This design was run with modified .lib files in place of the original ASAP7 PDK's. Gate delays, capacitances and power were changed (see the excerpt below), so these are not the results of the original ASAP7. The PDK's .lef, .gds and wire RC files are unchanged.

## config.mk

```make
export PLATFORM = asap7
export DESIGN_NAME = rem_config_loader
export DESIGN_NICKNAME = d
export VERILOG_FILES = /design/src/rtl/rem_config_loader.sv
export SDC_FILE = /design/constraint.sdc
export NUM_CORES = 1
export LEC_CHECK = 0
export BC_NLDM_LIB_FILES = /design/modified/asap7sc7p5t_AO_RVT_FF_nldm_211120.lib /design/modified/asap7sc7p5t_INVBUF_RVT_FF_nldm_220122.lib /design/modified/asap7sc7p5t_OA_RVT_FF_nldm_211120.lib /design/modified/asap7sc7p5t_SIMPLE_RVT_FF_nldm_211120.lib /design/modified/asap7sc7p5t_SEQ_RVT_FF_nldm_220123.lib
export BUFFER_PORTS_ARGS = -buffer_cell BUFx2_ASAP7_75t_R
export CAP_MARGIN = 10
export CORE_MARGIN = 0.5
export CORE_UTILIZATION = 49
export CORNER = BC
export DETAILED_ROUTE_END_ITERATION = 12
export PLACE_DENSITY = 0.77
export SYNTH_ARGS = -nofsm -noshare
export SYNTH_HDL_FRONTEND = slang
export SYNTH_SLANG_ARGS = --single-unit
```

## constraint.sdc

```tcl
# times in ps, capacitances in fF
create_clock -name clk -period 230 [get_ports clk]
set_clock_uncertainty 15 [all_clocks]
set_input_delay 69 -clock clk [delete_from_list [all_inputs] [get_ports clk]]
set_output_delay 69 -clock clk [all_outputs]
set_load 5 [all_outputs]
```

## src/rtl/rem_config_loader.sv

```systemverilog
// rtl/rem_config_loader.sv - byte-stream pattern loader for the regex character-match cell array
//
// Purpose:
//   Takes a pattern as a byte stream and writes it into the character-match cell array,
//   one cell per cycle. Cells beyond the pattern are padded with PAD_CHAR. At the end a
//   one-cycle done pulse is issued, with the pattern length and a sticky overflow flag.
//   All outputs are registered: a write for a byte accepted on edge N appears after edge N.
//
// Ports:
//   clk, rst_n                 clock, asynchronous active-low reset
//   start                      begin a new load (only honoured while idle)
//   in_valid/in_data/in_last   pattern byte stream, consumed when in_valid & in_ready
//   in_ready                   high while a pattern is being accepted
//   cfg_valid[NUM_CELLS]       one-hot cell write strobe
//   cfg_char, cfg_chained      character and chained flag for the strobed cell
//   busy                       load in progress (array input must be gated)
//   done                       one-cycle completion pulse
//   pat_len, overflow          pattern cell count and sticky too-long flag
//
// Optional feature (macro REM_CFG_ALT_EN):
//   8'h7C ('|') becomes a term separator; the next written cell starts a new term
//   (cfg_chained=0). Without the macro, '|' is a plain literal.
module rem_config_loader #(
    parameter int         NUM_CELLS = 16,
    parameter logic [7:0] PAD_CHAR  = 8'h00,
    parameter int         IDX_W     = $clog2(NUM_CELLS + 1)
) (
    input  logic                 clk,
    input  logic                 rst_n,
    input  logic                 start,
    input  logic                 in_valid,
    input  logic [7:0]           in_data,
    input  logic                 in_last,
    output logic                 in_ready,
    output logic [NUM_CELLS-1:0] cfg_valid,
    output logic [7:0]           cfg_char,
    output logic                 cfg_chained,
    output logic                 busy,
    output logic                 done,
    output logic [IDX_W-1:0]     pat_len,
    output logic                 overflow
);

    typedef enum logic [1:0] {S_IDLE, S_LOAD, S_PAD, S_DONE} state_t;

    localparam logic [IDX_W-1:0] CELLS     = IDX_W'(NUM_CELLS);
    localparam logic [IDX_W-1:0] LAST_CELL = IDX_W'(NUM_CELLS - 1);

    state_t                 state_q, state_d;
    logic [IDX_W-1:0]       index_q, index_d;
    logic [IDX_W-1:0]       pat_len_q, pat_len_d;
    logic                   overflow_q, overflow_d;
    logic                   first_q, first_d;
    logic [NUM_CELLS-1:0]   cfg_valid_q, cfg_valid_d;
    logic [7:0]             cfg_char_q, cfg_char_d;
    logic                   cfg_chained_q, cfg_chained_d;
    logic                   in_ready_q, in_ready_d;
    logic                   busy_q, busy_d;
    logic                   done_q, done_d;

    logic                   accept;
    logic                   is_sep;
    logic                   room;
    logic                   wr_byte;
    logic [IDX_W-1:0]       idx_after;

    assign accept = in_valid & in_ready_q;

`ifdef REM_CFG_ALT_EN
    assign is_sep = (in_data == 8'h7C);
`else
    assign is_sep = 1'b0;
`endif

    assign room      = (index_q < CELLS);
    assign wr_byte   = accept & ~is_sep & room;
    // Index after this cycle's byte; decides whether padding is still needed.
    assign idx_after = index_q + IDX_W'(wr_byte);

    // State and output registers
    always_ff @(posedge clk or negedge rst_n) begin
        if (!rst_n) begin
            state_q       <= S_IDLE;
            index_q       <= '0;
            pat_len_q     <= '0;
            overflow_q    <= 1'b0;
            first_q       <= 1'b1;
            cfg_valid_q   <= '0;
            cfg_char_q    <= 8'h00;
            cfg_chained_q <= 1'b0;
            in_ready_q    <= 1'b0;
            busy_q        <= 1'b0;
            done_q        <= 1'b0;
        end else begin
            state_q       <= state_d;
            index_q       <= index_d;
            pat_len_q     <= pat_len_d;
            overflow_q    <= overflow_d;
            first_q       <= first_d;
            cfg_valid_q   <= cfg_valid_d;
            cfg_char_q    <= cfg_char_d;
            cfg_chained_q <= cfg_chained_d;
            in_ready_q    <= in_ready_d;
            busy_q        <= busy_d;
            done_q        <= done_d;
        end
    end

    // Next-state logic
    always_comb begin
        state_d = state_q;
        unique case (state_q)
            S_IDLE: if (start) state_d = S_LOAD;
            S_LOAD: begin
                if (accept && in_last) begin
                    state_d = (idx_after < CELLS) ? S_PAD : S_DONE;
                end
            end
            S_PAD:  if (index_q == LAST_CELL) state_d = S_DONE;
            S_DONE: state_d = S_IDLE;
            default: state_d = S_IDLE;
        endcase
    end

    // Output and datapath logic
    always_comb begin
        index_d       = index_q;
        pat_len_d     = pat_len_q;
        overflow_d    = overflow_q;
        first_d       = first_q;
        cfg_valid_d   = '0;
        cfg_char_d    = 8'h00;
        cfg_chained_d = 1'b0;
        unique case (state_q)
            S_IDLE: begin
                if (start) begin
                    index_d    = '0;
                    pat_len_d  = '0;
                    overflow_d = 1'b0;
                    first_d    = 1'b1;
                end
            end
            S_LOAD: begin
                if (accept) begin
                    if (is_sep) begin
                        // Separators only mark the boundary; repeats collapse naturally.
                        first_d = 1'b1;
                    end else if (room) begin
                        cfg_valid_d   = NUM_CELLS'(1) << index_q;
                        cfg_char_d    = in_data;
                        cfg_chained_d = ~first_q;
                        first_d       = 1'b0;
                        index_d       = idx_after;
                        pat_len_d     = pat_len_q + IDX_W'(1);
                    end else begin
                        overflow_d = 1'b1;
                    end
                end
            end
            S_PAD: begin
                cfg_valid_d   = NUM_CELLS'(1) << index_q;
                cfg_char_d    = PAD_CHAR;
                cfg_chained_d = 1'b1;
                index_d       = index_q + IDX_W'(1);
            end
            S_DONE: begin
            end
            default: begin
            end
        endcase
        // Ready tracks the state the stream handshake will be evaluated in.
        in_ready_d = (state_d == S_LOAD);
        // Busy covers LOAD/PAD/DONE so it stays high through the done pulse.
        busy_d     = (state_q != S_IDLE) | start;
        done_d     = (state_q == S_DONE);
    end

    assign in_ready    = in_ready_q;
    assign cfg_valid   = cfg_valid_q;
    assign cfg_char    = cfg_char_q;
    assign cfg_chained = cfg_chained_q;
    assign busy        = busy_q;
    assign done        = done_q;
    assign pat_len     = pat_len_q;
    assign overflow    = overflow_q;

endmodule

```

## asap7_excerpts/config.mk

```make
# From asap7/config.mk (excerpt)
# A value set with ?= is a default, which the design's own settings replace.
export DONT_USE_CELLS          = *x1p*_ASAP7* *xp*_ASAP7*
export DONT_USE_CELLS          += SDF* ICG*
export PLACE_DENSITY ?= 0.60
export MIN_ROUTING_LAYER       ?= M2
export MIN_CLK_ROUTING_LAYER   ?= M4
export MAX_ROUTING_LAYER       ?= M7
```

## asap7_excerpts/tech.lef

```lef
# From asap7/lef/asap7_tech_1x_201209.lef (excerpt)
LAYER M1
  TYPE ROUTING ;
  DIRECTION VERTICAL ;
  PITCH 0.036 ;
  WIDTH 0.018 ;
END M1
LAYER M2
  TYPE ROUTING ;
  DIRECTION HORIZONTAL ;
  WIDTH 0.018 ;
  PITCH 0.045 0.036 ;
END M2
LAYER M3
  TYPE ROUTING ;
  DIRECTION VERTICAL ;
  PITCH 0.036 ;
  WIDTH 0.018 ;
END M3
LAYER M4
  TYPE ROUTING ;
  DIRECTION HORIZONTAL ;
  PITCH 0.048 ;
  WIDTH 0.024 ;
END M4
LAYER M5
  TYPE ROUTING ;
  DIRECTION VERTICAL ;
  PITCH 0.048 ;
  WIDTH 0.024 ;
END M5
LAYER M6
  TYPE ROUTING ;
  DIRECTION HORIZONTAL ;
  PITCH 0.064 ;
  WIDTH 0.032 ;
END M6
LAYER M7
  TYPE ROUTING ;
  DIRECTION VERTICAL ;
  PITCH 0.064 ;
  WIDTH 0.032 ;
  TYPE ROUTING ;
  DIRECTION VERTICAL ;
END M7
# From asap7/lef/asap7sc7p5t_28_R_1x_220121a.lef (excerpt)
SITE asap7sc7p5t
  CLASS CORE ;
  SIZE 0.054 BY 0.270 ;
END asap7sc7p5t
```

## asap7_excerpts/setRC.tcl

```tcl
# From asap7/setRC.tcl (excerpt)
# kohm/um and fF/um, for estimates until the routed wires are extracted.
set_layer_rc -layer M2 -resistance 4.62311E-02 -capacitance 1.84542E-01
set_layer_rc -layer M3 -resistance 3.63251E-02 -capacitance 1.53955E-01
set_layer_rc -layer M4 -resistance 2.03083E-02 -capacitance 1.89434E-01
set_layer_rc -layer M5 -resistance 1.93005E-02 -capacitance 1.71593E-01
set_layer_rc -layer M6 -resistance 1.18619E-02 -capacitance 1.76146E-01
set_layer_rc -layer M7 -resistance 1.25311E-02 -capacitance 1.47030E-01
set_wire_rc -signal -resistance 3.23151E-02 -capacitance 1.73323E-01
set_wire_rc -clock -resistance 5.13971E-02 -capacitance 1.44549E-01
```

## asap7_excerpts/modified/cells.lib

```liberty
/* modified .lib: these are not the original PDK's values */
/* An excerpt, not the whole library; the values are the modified ones that the flow read. Cells:
   for some kinds of gate, the type with the most total area after synthesis (run 1). Some cells of
   the worst setup path after layout (run 1) are included. Some of that path's arcs have their delay
   table, with only the index points near the path's slews and loads. The other tables are samples,
   cut to their first index points. All files have the units and conditions of the first. Everything
   else is left out. */
/* /design/modified/asap7sc7p5t_AO_RVT_FF_nldm_211120.lib (modified) */
library (asap7sc7p5t_AO_RVT_FF_nldm_211120) {
  delay_model : table_lookup;
  capacitive_load_unit (1,ff);
  leakage_power_unit : "1pW";
  time_unit : "1ps";
  voltage_unit : "1V";
  input_threshold_pct_fall : 50;
  input_threshold_pct_rise : 50;
  nom_voltage : 0.77;
  output_threshold_pct_fall : 50;
  output_threshold_pct_rise : 50;
  slew_lower_threshold_pct_fall : 10;
  slew_lower_threshold_pct_rise : 10;
  slew_upper_threshold_pct_fall : 90;
  slew_upper_threshold_pct_rise : 90;
  lu_table_template (delay_template_7x7_x1) {
    variable_1 : input_net_transition;
    variable_2 : total_output_net_capacitance;
  }
  cell (AO21x1_ASAP7_75t_R) {
    area : 0.08748;
    leakage_power () {
      value : 109.08;
    }
    pin (Y) {
      direction : output;
      function : "(A1 * A2) + (B)";
      timing () {
        related_pin : "A1";
        timing_sense : positive_unate;
        timing_type : combinational;
        cell_rise (delay_template_7x7_x1) {
          index_1 ("5, 10, 20");
          index_2 ("0.72, 1.44, 2.88");
          values ( \
            "14.1513, 16.7619, 21.438", \
            "15.159, 17.7738, 22.4436", \
            "16.8273, 19.49, 24.2095" \
          );
        }
      }
    }
    pin (A1) {
      direction : input;
      capacitance : 0.520807;
    }
    pin (A2) {
      direction : input;
      capacitance : 0.532705;
    }
    pin (B) {
      direction : input;
      capacitance : 0.532949;
    }
  }
}
/* /design/modified/asap7sc7p5t_INVBUF_RVT_FF_nldm_220122.lib (modified) */
library (asap7sc7p5t_INVBUF_RVT_FF_nldm_211120) {
  lu_table_template (delay_template_7x7_x1) {
    variable_1 : input_net_transition;
    variable_2 : total_output_net_capacitance;
  }
  power_lut_template (power_template_7x7_x1) {
    variable_1 : input_transition_time;
    variable_2 : total_output_net_capacitance;
  }
  cell (BUFx12f_ASAP7_75t_R) {
    area : 0.26244;
    leakage_power () {
      value : 553.172;
    }
    pin (Y) {
      direction : output;
      function : "A";
    }
    pin (A) {
      direction : input;
      capacitance : 2.00335;
    }
  }
  cell (BUFx2_ASAP7_75t_R) {
    area : 0.0729;
    pin (Y) {
      direction : output;
      function : "A";
      timing () {
        related_pin : "A";
        timing_sense : positive_unate;
        timing_type : combinational;
        cell_rise (delay_template_7x7_x1) {
          index_1 ("10, 20, 40");
          index_2 ("2.88, 5.76, 11.52");
          values ( \
            "13.3455, 16.6284, 22.8353", \
            "15.5202, 18.7947, 25.0007", \
            "18.5472, 21.8326, 28.0978" \
          );
        }
      }
    }
    pin (A) {
      direction : input;
      capacitance : 0.444322;
    }
  }
  cell (INVx1_ASAP7_75t_R) {
    area : 0.04374;
    leakage_power () {
      value : 46.9673;
    }
    pin (Y) {
      direction : output;
      function : "!A";
      timing () {
        related_pin : "A";
        timing_sense : negative_unate;
        timing_type : combinational;
        cell_rise (delay_template_7x7_x1) {
          index_1 ("40, 80");
          index_2 ("1.44, 2.88, 5.76");
          values ( \
            "16.6171, 23.156, 33.0573", \
            "22.4534, 31.1699, 44.4996" \
          );
        }
      }
      internal_power () {
        related_pin : "A";
        rise_power (power_template_7x7_x1) {
          index_1 ("5, 10, 20");
          index_2 ("0.72, 1.44, 2.88");
          values ( \
            "0.184215, 0.189724, 0.194245", \
            "0.177367, 0.180683, 0.184039", \
            "0.179759, 0.181054, 0.182135" \
          );
        }
      }
    }
    pin (A) {
      direction : input;
      capacitance : 0.567484;
    }
  }
}
/* /design/modified/asap7sc7p5t_OA_RVT_FF_nldm_211120.lib (modified) */
library (asap7sc7p5t_OA_RVT_FF_nldm_211120) {
  lu_table_template (delay_template_7x7_x1) {
    variable_1 : input_net_transition;
    variable_2 : total_output_net_capacitance;
  }
  cell (OA211x2_ASAP7_75t_R) {
    area : 0.11664;
    leakage_power () {
      value : 104.376;
    }
    pin (Y) {
      direction : output;
      function : "(A1 * B * C) + (A2 * B * C)";
      timing () {
        related_pin : "A1";
        timing_sense : positive_unate;
        timing_type : combinational;
        cell_rise (delay_template_7x7_x1) {
          index_1 ("5, 10, 20");
          index_2 ("1.44, 2.88, 5.76");
          values ( \
            "16.2616, 18.6845, 22.6864", \
            "17.4541, 19.7967, 23.8178", \
            "19.7502, 22.1496, 26.1556" \
          );
        }
      }
    }
    pin (A1) {
      direction : input;
      capacitance : 0.589871;
    }
    pin (A2) {
      direction : input;
      capacitance : 0.621757;
    }
    pin (B) {
      direction : input;
      capacitance : 0.476349;
    }
    pin (C) {
      direction : input;
      capacitance : 0.487514;
    }
  }
}
/* /design/modified/asap7sc7p5t_SIMPLE_RVT_FF_nldm_211120.lib (modified) */
library (asap7sc7p5t_SIMPLE_RVT_FF_nldm_250407) {
  lu_table_template (delay_template_7x7) {
    variable_1 : input_net_transition;
    variable_2 : total_output_net_capacitance;
  }
  power_lut_template (power_template_7x7) {
    variable_1 : input_transition_time;
    variable_2 : total_output_net_capacitance;
  }
  cell (AND2x2_ASAP7_75t_R) {
    area : 0.08748;
    cell_leakage_power : 65.8004;
    leakage_power () {
      value : 65.8004;
    }
    pin (Y) {
      direction : output;
      function : "(A * B)";
      timing () {
        related_pin : "A";
        timing_sense : positive_unate;
        timing_type : combinational;
        cell_rise (delay_template_7x7) {
          index_1 ("5, 10, 20");
          index_2 ("1.44, 2.88, 5.76");
          values ( \
            "12.754, 14.9379, 18.7051", \
            "13.6053, 15.7871, 19.5493", \
            "15.1246, 17.318, 21.0913" \
          );
        }
      }
      internal_power () {
        related_pin : "B";
        rise_power (power_template_7x7) {
          index_1 ("5, 10");
          index_2 ("1.44, 2.88");
          values ( \
            "0.860436, 0.889169", \
            "0.847426, 0.872541" \
          );
        }
      }
    }
    pin (A) {
      direction : input;
      capacitance : 0.458077;
    }
    pin (B) {
      direction : input;
      capacitance : 0.467379;
    }
  }
  cell (NAND2x1_ASAP7_75t_R) {
    area : 0.08748;
    cell_leakage_power : 108.804;
    leakage_power () {
      value : 108.804;
    }
    pin (Y) {
      direction : output;
      function : "(!A) + (!B)";
      timing () {
        related_pin : "A";
        timing_sense : negative_unate;
        timing_type : combinational;
        cell_rise (delay_template_7x7) {
          index_1 ("5, 10");
          index_2 ("0.72, 1.44, 2.88");
          values ( \
            "7.75494, 9.7572, 13.6493", \
            "9.39398, 11.4082, 15.3268" \
          );
        }
      }
    }
    pin (A) {
      direction : input;
      capacitance : 0.895553;
    }
    pin (B) {
      direction : input;
      capacitance : 0.896856;
    }
  }
  cell (NOR2x1_ASAP7_75t_R) {
    area : 0.08748;
    cell_leakage_power : 65.5982;
    leakage_power () {
      value : 65.5982;
    }
    pin (Y) {
      direction : output;
      function : "(!A * !B)";
      timing () {
        related_pin : "A";
        timing_sense : negative_unate;
        timing_type : combinational;
        cell_rise (delay_template_7x7) {
          index_1 ("5, 10, 20");
          index_2 ("0.72, 1.44, 2.88");
          values ( \
            "8.92376, 11.4083, 16.2677", \
            "10.5267, 13.0905, 17.9742", \
            "12.5917, 15.6485, 21.0751" \
          );
        }
      }
    }
    pin (A) {
      direction : input;
      capacitance : 0.980496;
    }
    pin (B) {
      direction : input;
      capacitance : 0.993771;
    }
  }
  cell (OR4x1_ASAP7_75t_R) {
    area : 0.10206;
    cell_leakage_power : 63.5098;
    leakage_power () {
      value : 63.5098;
    }
    pin (Y) {
      direction : output;
      function : "(A) + (B) + (C) + (D)";
      timing () {
        related_pin : "A";
        timing_sense : positive_unate;
        timing_type : combinational;
        cell_rise (delay_template_7x7) {
          index_1 ("5, 10");
          index_2 ("0.72, 1.44");
          values ( \
            "13.4926, 16.2785", \
            "15.4205, 18.2097" \
          );
        }
      }
    }
    pin (A) {
      direction : input;
      capacitance : 0.604376;
    }
    pin (B) {
      direction : input;
      capacitance : 0.564553;
    }
    pin (C) {
      direction : input;
      capacitance : 0.563347;
    }
    pin (D) {
      direction : input;
      capacitance : 0.580008;
    }
  }
  cell (TIEHIx1_ASAP7_75t_R) {
    area : 0.04374;
    cell_leakage_power : 0.908088;
    leakage_power () {
      value : 0.908088;
    }
    pin (H) {
      direction : output;
      function : "1";
    }
  }
  cell (XNOR2x2_ASAP7_75t_R) {
    area : 0.16038;
    cell_leakage_power : 225.373;
    leakage_power () {
      value : 225.373;
    }
    pin (Y) {
      direction : output;
      function : "(A * B) + (!A * !B)";
      timing () {
        related_pin : "A";
        timing_sense : non_unate;
        timing_type : combinational;
        cell_rise (delay_template_7x7) {
          index_1 ("5, 10");
          index_2 ("1.44, 2.88, 5.76");
          values ( \
            "20.5279, 22.7727, 26.8028", \
            "21.6718, 23.9219, 27.9479" \
          );
        }
      }
    }
    pin (A) {
      direction : input;
      capacitance : 0.833325;
    }
    pin (B) {
      direction : input;
      capacitance : 0.781042;
    }
  }
}
/* /design/modified/asap7sc7p5t_SEQ_RVT_FF_nldm_220123.lib (modified) */
library (asap7sc7p5t_SEQ_RVT_FF_nldm_220123) {
  lu_table_template (delay_template_7x7) {
    variable_1 : input_net_transition;
    variable_2 : total_output_net_capacitance;
  }
  power_lut_template (passive_power_template_7x1) {
    variable_1 : input_transition_time;
  }
  cell (DFFASRHQNx1_ASAP7_75t_R) {
    area : 0.37908;
    leakage_power () {
      value : 150.63;
    }
    pin (QN) {
      direction : output;
      function : "IQN";
      timing () {
        related_pin : "CLK";
        timing_sense : non_unate;
        timing_type : rising_edge;
        cell_fall (delay_template_7x7) {
          index_1 ("20, 40");
          index_2 ("1.44, 2.88, 5.76");
          values ( \
            "59.5493, 67.9618, 80.7709", \
            "65.0645, 73.4648, 86.2843" \
          );
        }
      }
    }
    pin (CLK) {
      direction : input;
      capacitance : 0.513215;
      internal_power () {
        when : "(!D * !RESETN * !SETN * !QN)";
        rise_power (passive_power_template_7x1) {
          index_1 ("5, 10");
          values ( \
            "0.44154, 0.435151" \
          );
        }
      }
    }
    pin (D) {
      direction : input;
      capacitance : 0.635898;
    }
    pin (RESETN) {
      direction : input;
      capacitance : 0.818967;
    }
    pin (SETN) {
      direction : input;
      capacitance : 1.18775;
    }
    ff (IQN,IQNN) {
      clear : "!SETN";
      clocked_on : "CLK";
      next_state : "!D";
      preset : "!RESETN";
    }
  }
}
```

(results with the modified .lib)
Cells and area after synthesis (run 1), for the excerpt's cell types:

Cells by type
* DFFASRHQNx1: count 42, area 15.921 µm²
* INVx1: count 42, area 1.837 µm²
* AND2x2: count 15, area 1.312 µm²
* AO21x1: count 13, area 1.137 µm²
* BUFx12f: count 2, area 0.525 µm²
* OR4x1: count 5, area 0.510 µm²
* OA211x2: count 4, area 0.467 µm²
* NAND2x1: count 5, area 0.437 µm²
* BUFx2: count 5, area 0.364 µm²
* NOR2x1: count 3, area 0.262 µm²
* XNOR2x2: count 1, area 0.160 µm²
* TIEHIx1: count 1, area 0.044 µm²
* other types (22): count 48, area 5.088 µm²
* total: count 186, area 28.066 µm²

Slew, load and delay along the final worst setup path (run 1):

With extracted wires. A load is pins plus wire; the timer also models wire resistance, so a delay can differ from the table's value at that load.

* path kind: reg-to-output
* launch clock arrival: 29.5 ps

Arcs
* DFFASRHQNx1: pins CLK to QN, edge in and out rise to fall, input wire delay 0.0 ps, input transition 21.9 ps, fanout 5, load capacitance 3.60 fF, arc delay 71.4 ps, output arrival 101.0 ps
* INVx1: pins A to Y, edge in and out fall to rise, input wire delay 0.6 ps, input transition 41.8 ps, fanout 3, load capacitance 1.63 fF, arc delay 17.7 ps, output arrival 119.3 ps
* BUFx2: pins A to Y, edge in and out rise to rise, input wire delay 0.1 ps, input transition 21.7 ps, fanout 1, load capacitance 5.14 fF, arc delay 18.1 ps, output arrival 137.5 ps

* arrival time: 137.9 ps
* data required time: 146.0 ps
* slack: 8.1 ps

(results with the modified .lib)
==> metrics.txt, run 1 <==
vias in the first global route between 1500 and 2000; CP endpoint kind output port; Worst EP required ~150 ps; final core utilization 0.644; slowest CP cell DFFASRHQNx1; Synth area leader DFFASRHQNx1; fmax roughly 4500 MHz; Least-Margin Pin Slew 48.8 ps; core region area approximately 55 um^2; sequential area share after synthesis 0.567; vias per cell roughly 5.5; ratio of cells with drive above 1 in the final layout 0.373; 1st-iter DRT viols 19; outcome finished, final reports clean; Setup Buffers After CTS 0; residual DRC count 0; worst stage delay on the critical path roughly 71 ps; Comb pwr share 0.467; area share of the largest cell type after synthesis 0.567; drt total wl approximately 430 um; Layout fillers 307; Top Ports 47; Final HPWL DP 326 um; root buffer cell BUFx2; largest net degree at the start of global routing 27; power per cell area 28500 nW/um^2; Power, Total 1.00 mW; CTS Buf Count 5; Critical Path AT 138 ps; CP Cell Sequence INVx1 > BUFx2; Die X approximately 8.6 um; post-cts resize count 0; relative slew slack 0.847; Final setup violation count 0; die span in y 8.57 um; Vias 1872; ANT nets after route 0; register area between 15 and 20 um^2; die area 73.4 um^2; Async S/R FF share, synth 1.00; final period utilization 0.965; RSZ-0062 raised after global routing no; P_sw ~0.35 mW; initial core utilization 0.513; Pleak about 16 nW; worst setup slack after layout around 8.1 ps; CP Class flop to output port; Max-Cap Viols 0; Synth Instances between 150 and 200; Clock power frac 0.140; crit-path max FO 5; main area contributors after synthesis DFFASRHQNx1, INVx1, AND2x2; crit start category flop; Main synth FF type DFFASRHQNx1; Setup TNS 0 ps; post-route minimum period between 200 and 250 ps; Setup WS pre-CTS between 6 and 7 ps; Post-Syn Area per Cell around 0.15 um^2; first-pass GRT wire length just over 700 um; Internal Power 0.649 mW; worst-skew pair later-pin latency 30 ps; Max VDD drop 0.00622 V; drt first pass iters 2; area of the multi-input gates 8.72 um^2; P&R area growth vs syn 25.6%; H-tree Lvls 2; CTS tree done; n_diodes 0; fin nets between 200 and 300; top cells by count, synth DFFASRHQNx1, INVx1, AND2x2, AND3x1, AO21x1; #FFs+latches synth 42; Sw Ratio 0.353; average wire per cell in the routed design approximately 1.3 um; min-delay worst type input pin to async pin; Core Rows 27; sequential power share 0.393; post-synthesis cell area approximately 28 um^2; GR Overflow Total 0; Clock transition at path regs 22 ps; Pins Over Slew Limit 0; Max Root-Sink Buffers 2; GRT Total Usage 0.0750; IO Port Bufs between 40 and 50; Hold WS 13.5 ps; final hold vios 0; Syn. warnings 1; Hold Buf Count CTS 0; Synth cell types 34; gp weighted congestion around 0.52; clock sinks 42
[power by group through the flow]
| stage | clock network, mW | logic [mW] | registers, mW |
|---|---|---|---|
| after floorplan | 0 | 0.419 | 0.400 |
| after global placement | 0 | 0.465 | 0.402 |
| after detailed placement | 0 | 0.468 | 0.403 |
| after CTS | 0.143 | 0.469 | 0.394 |
| after global routing | 0.149 | 0.486 | 0.398 |
| final | 0.140 | 0.468 | 0.394 |
[through the flow]
step	cell area [um^2]	std cells
after global placement	34.6	330
after floorplan	29.9	227
final	35.2	338
after global routing	35.2	338
after CTS	35.2	338
after detailed placement	34.6	330
[cell type report]
type | count | area share
inverters | 45 | 0.0575
clock inverters | 1 | 0.00207
flip-flops and latches | 42 | 0.452
clock buffers | 7 | 0.0170
multi-input cells | 88 | 0.247
well taps | 54 | 0.0447
repair buffers | 59 | 0.127
tie cells | 42 | 0.0521
[critical path: cells and delay by family, from the launching register on]
kind	cells	cell delay, ps
DFF	1	71
buffers and inverters	2	36
[registers in the layout, indices dropped and copies added (netlist names), 2 cells and up]
name and cells:
cfg_valid 16, index_q 5, cfg_char 8, pat_len 5, state_q 2
[placed cells by master, fill, tap and decap left out, types with 2 or more instances in the layout]
master	netlist	final
NAND2x1	5	5
OA211x2	4	4
OR4x1	5	5
BUFx3	0	14
AND4x2	4	4
AO21x1	13	13
BUFx2	5	51
NOR2x1	3	3
TIEHIx1	1	42
AO22x1	2	2
AND2x2	15	15
OR2x2	3	3
OR3x1	4	4
OA21x2	4	4
AND3x1	13	13
INVx3	1	2
INVx2	2	2
DFFASRHQNx1	42	42
INVx1	42	42
[layer usage]
layer	vias to the layer above	wire, um	track usage
M7	-	0	0
M6	0	0	0
M5	0	13	0.0265
M4	21	43	0.0319
M3	125	210	0.136
M2	991	160	0.177
M1	735	-	-
[worst paths after layout]
check	slack, ps	startpoint	end	depth (start not counted)
min in group clk	25	in_data[5]	cfg_char[5]	2
min	14	rst_n	cfg_valid[6]	1
max in group asynchronous	135	rst_n	cfg_char[6]	2
max reg2reg	10	state_q[0]	index_q[3]	5
max	8	in_ready	in_ready	2
min reg2reg	38	overflow	overflow	1
[cells by family (layout without fill, tap and decap cells)]
logic type / after synthesis / after routing / share of synthesized area
AOI/OAI and AO/OA: 27 / 27 / 0.0997
xor gates and xnor gates: 1 / 1 / 0.00571
buffers and inverters: 55 / 112 / 0.121
DFF: 42 / 42 / 0.567
other: 1 / 42 / 0.00156
and+or+nand+nor: 60 / 60 / 0.205
Note: power is estimated with default switching activity, not from simulation.
==> run 2: changes to the inputs <==
--- a/config.mk
+++ b/config.mk
@@ -9,10 +9,10 @@
 export BUFFER_PORTS_ARGS = -buffer_cell BUFx2_ASAP7_75t_R
 export CAP_MARGIN = 10
 export CORE_MARGIN = 0.5
-export CORE_UTILIZATION = 49
+export CORE_UTILIZATION = 59
 export CORNER = BC
 export DETAILED_ROUTE_END_ITERATION = 12
-export PLACE_DENSITY = 0.77
+export PLACE_DENSITY = 0.86
 export SYNTH_ARGS = -nofsm -noshare
 export SYNTH_HDL_FRONTEND = slang
 export SYNTH_SLANG_ARGS = --single-unit
==> constraint.sdc (replaced) <==
# times in ps, capacitances in fF
create_clock -name clk -period 290 [get_ports clk]
set_clock_uncertainty 15 [all_clocks]
set_input_delay 87 -clock clk [delete_from_list [all_inputs] [get_ports clk]]
set_output_delay 87 -clock clk [all_outputs]
set_load 5 [all_outputs]
(results with the modified .lib)
==> metrics.txt, run 2 (same netlist as run 1, synthesis figures left out) <==
outcome finished, final reports clean; Vias between 1500 and 2000; Die X between 7 and 8 um; leading cell type in the layout, fill and taps excluded BUFx2; final hold vios 0; vias in the first global route between 1500 and 2000; Core Rows 25; first-pass GRT wire length roughly 670 um; residual DRC count 0; Max-Cap Viols 0; Setup TNS 0 ps; placed insts ~320; CTS tree done; relative slew slack 0.817; gp weighted congestion about 0.5; power per cell area around 23000 nW/um^2; Top Ports 47; crit start category flop; 1st-iter DRT viols 33; n_diodes 0; fmax 4100 MHz; ratio of cells with drive above 1 in the final layout 0.357; Clock transition at path regs roughly 21 ps; Post-Layout Cell Count around 330; worst-skew pair later-pin latency 30 ps; Pins Over Slew Limit 0; Critical Path AT ~140 ps; Worst EP required about 190 ps; Setup WS pre-CTS between 40 and 50 ps; fin nets about 290; final period utilization 0.841; cell area after layout 34.5 um^2; root buffer cell BUFx2; RSZ-0062 raised after global routing no; Power, Total about 0.8 mW; core region area approximately 46 um^2; crit-path max FO 6; Max VDD drop about 0.0043 V; drt total wl approximately 400 um; most frequent cells in the layout BUFx2, INVx1, DFFASRHQNx1, TIEHIx1, AND2x2; vias per cell 5.54; P&R area growth vs syn 23.0%; Hold Buf Count CTS 0; post-route minimum period between 200 and 250 ps; final core utilization 0.751; worst setup slack after layout 46.2 ps; CP Class flop to output port; Hold WS between 30 and 40 ps; post-place instance area around 34 um^2; ANT nets after route 0; die span in y between 7 and 8 um; largest net degree at the start of global routing 23; Max Root-Sink Buffers 2; drt first pass iters 2; max FFs per register 16; GRT Total Usage 0.0873; CTS Buf Count 5; Final setup violation count 0; average wire per cell in the routed design ~1.2 um; min-delay worst type input pin to async pin; GR Overflow Total 0; CP endpoint kind output port; die area between 60 and 70 um^2; Least-Margin Pin Slew just under 60 ps; post-cts resize count 0; Setup Buffers After CTS 0; clock sinks 42; H-tree Lvls 2; Pleak about 15 nW; IO Port Bufs 46; initial core utilization 0.611; Final HPWL DP 312 um
-- run 2: cell count changes in the layout (fill, tap and decap cells not counted) --
cell	previous run	this run
BUFx3	14	7
-- run 2: final timing paths --
kind	start	endpoint	slack [ps]	cells after the start
worst max-delay path	pat_len[0]	pat_len[0]	46	2
worst min-delay path	rst_n	cfg_valid[9]	35	1
worst max register to register	in_ready	index_q[3]	55	5
worst min register to register	overflow	overflow	39	1
max in group asynchronous	rst_n	cfg_char[1]	176	2
min in group clk	overflow	overflow	39	1
-- run 2: area by class of cell --
cell class	instances	area, um^2
clock buffers	7	0.598
clock inverters	1	0.0729
fillers	240	11.4
inverters	45	2.03
multi-input cells	88	8.72
flip-flops and latches	42	15.9
well taps	50	1.46
tie cells	42	1.84
repair buffers	52	3.88
-- run 2: power breakdown --
group          internal [mW]  leakage [nW]  switching, mW  total, mW
clock                 0.0436         0.508         0.0672      0.111
sequential             0.288          3.47         0.0292      0.318
combinational          0.171          11.1          0.179      0.350
total                  0.503          15.0          0.276      0.778
-- run 2: critical path: stages, from the launching register on --
cell         delay, ps
DFFASRHQNx1         77
INVx1               17
BUFx2               18
-- run 2: routing by layer --
layer	routed length (um)	vias to the layer above	GRT usage
M7	0	-	0
M6	0	0	0
M5	15	0	0.0328
M4	53	29	0.0279
M3	203	142	0.173
M2	128	919	0.197
M1	-	721	-
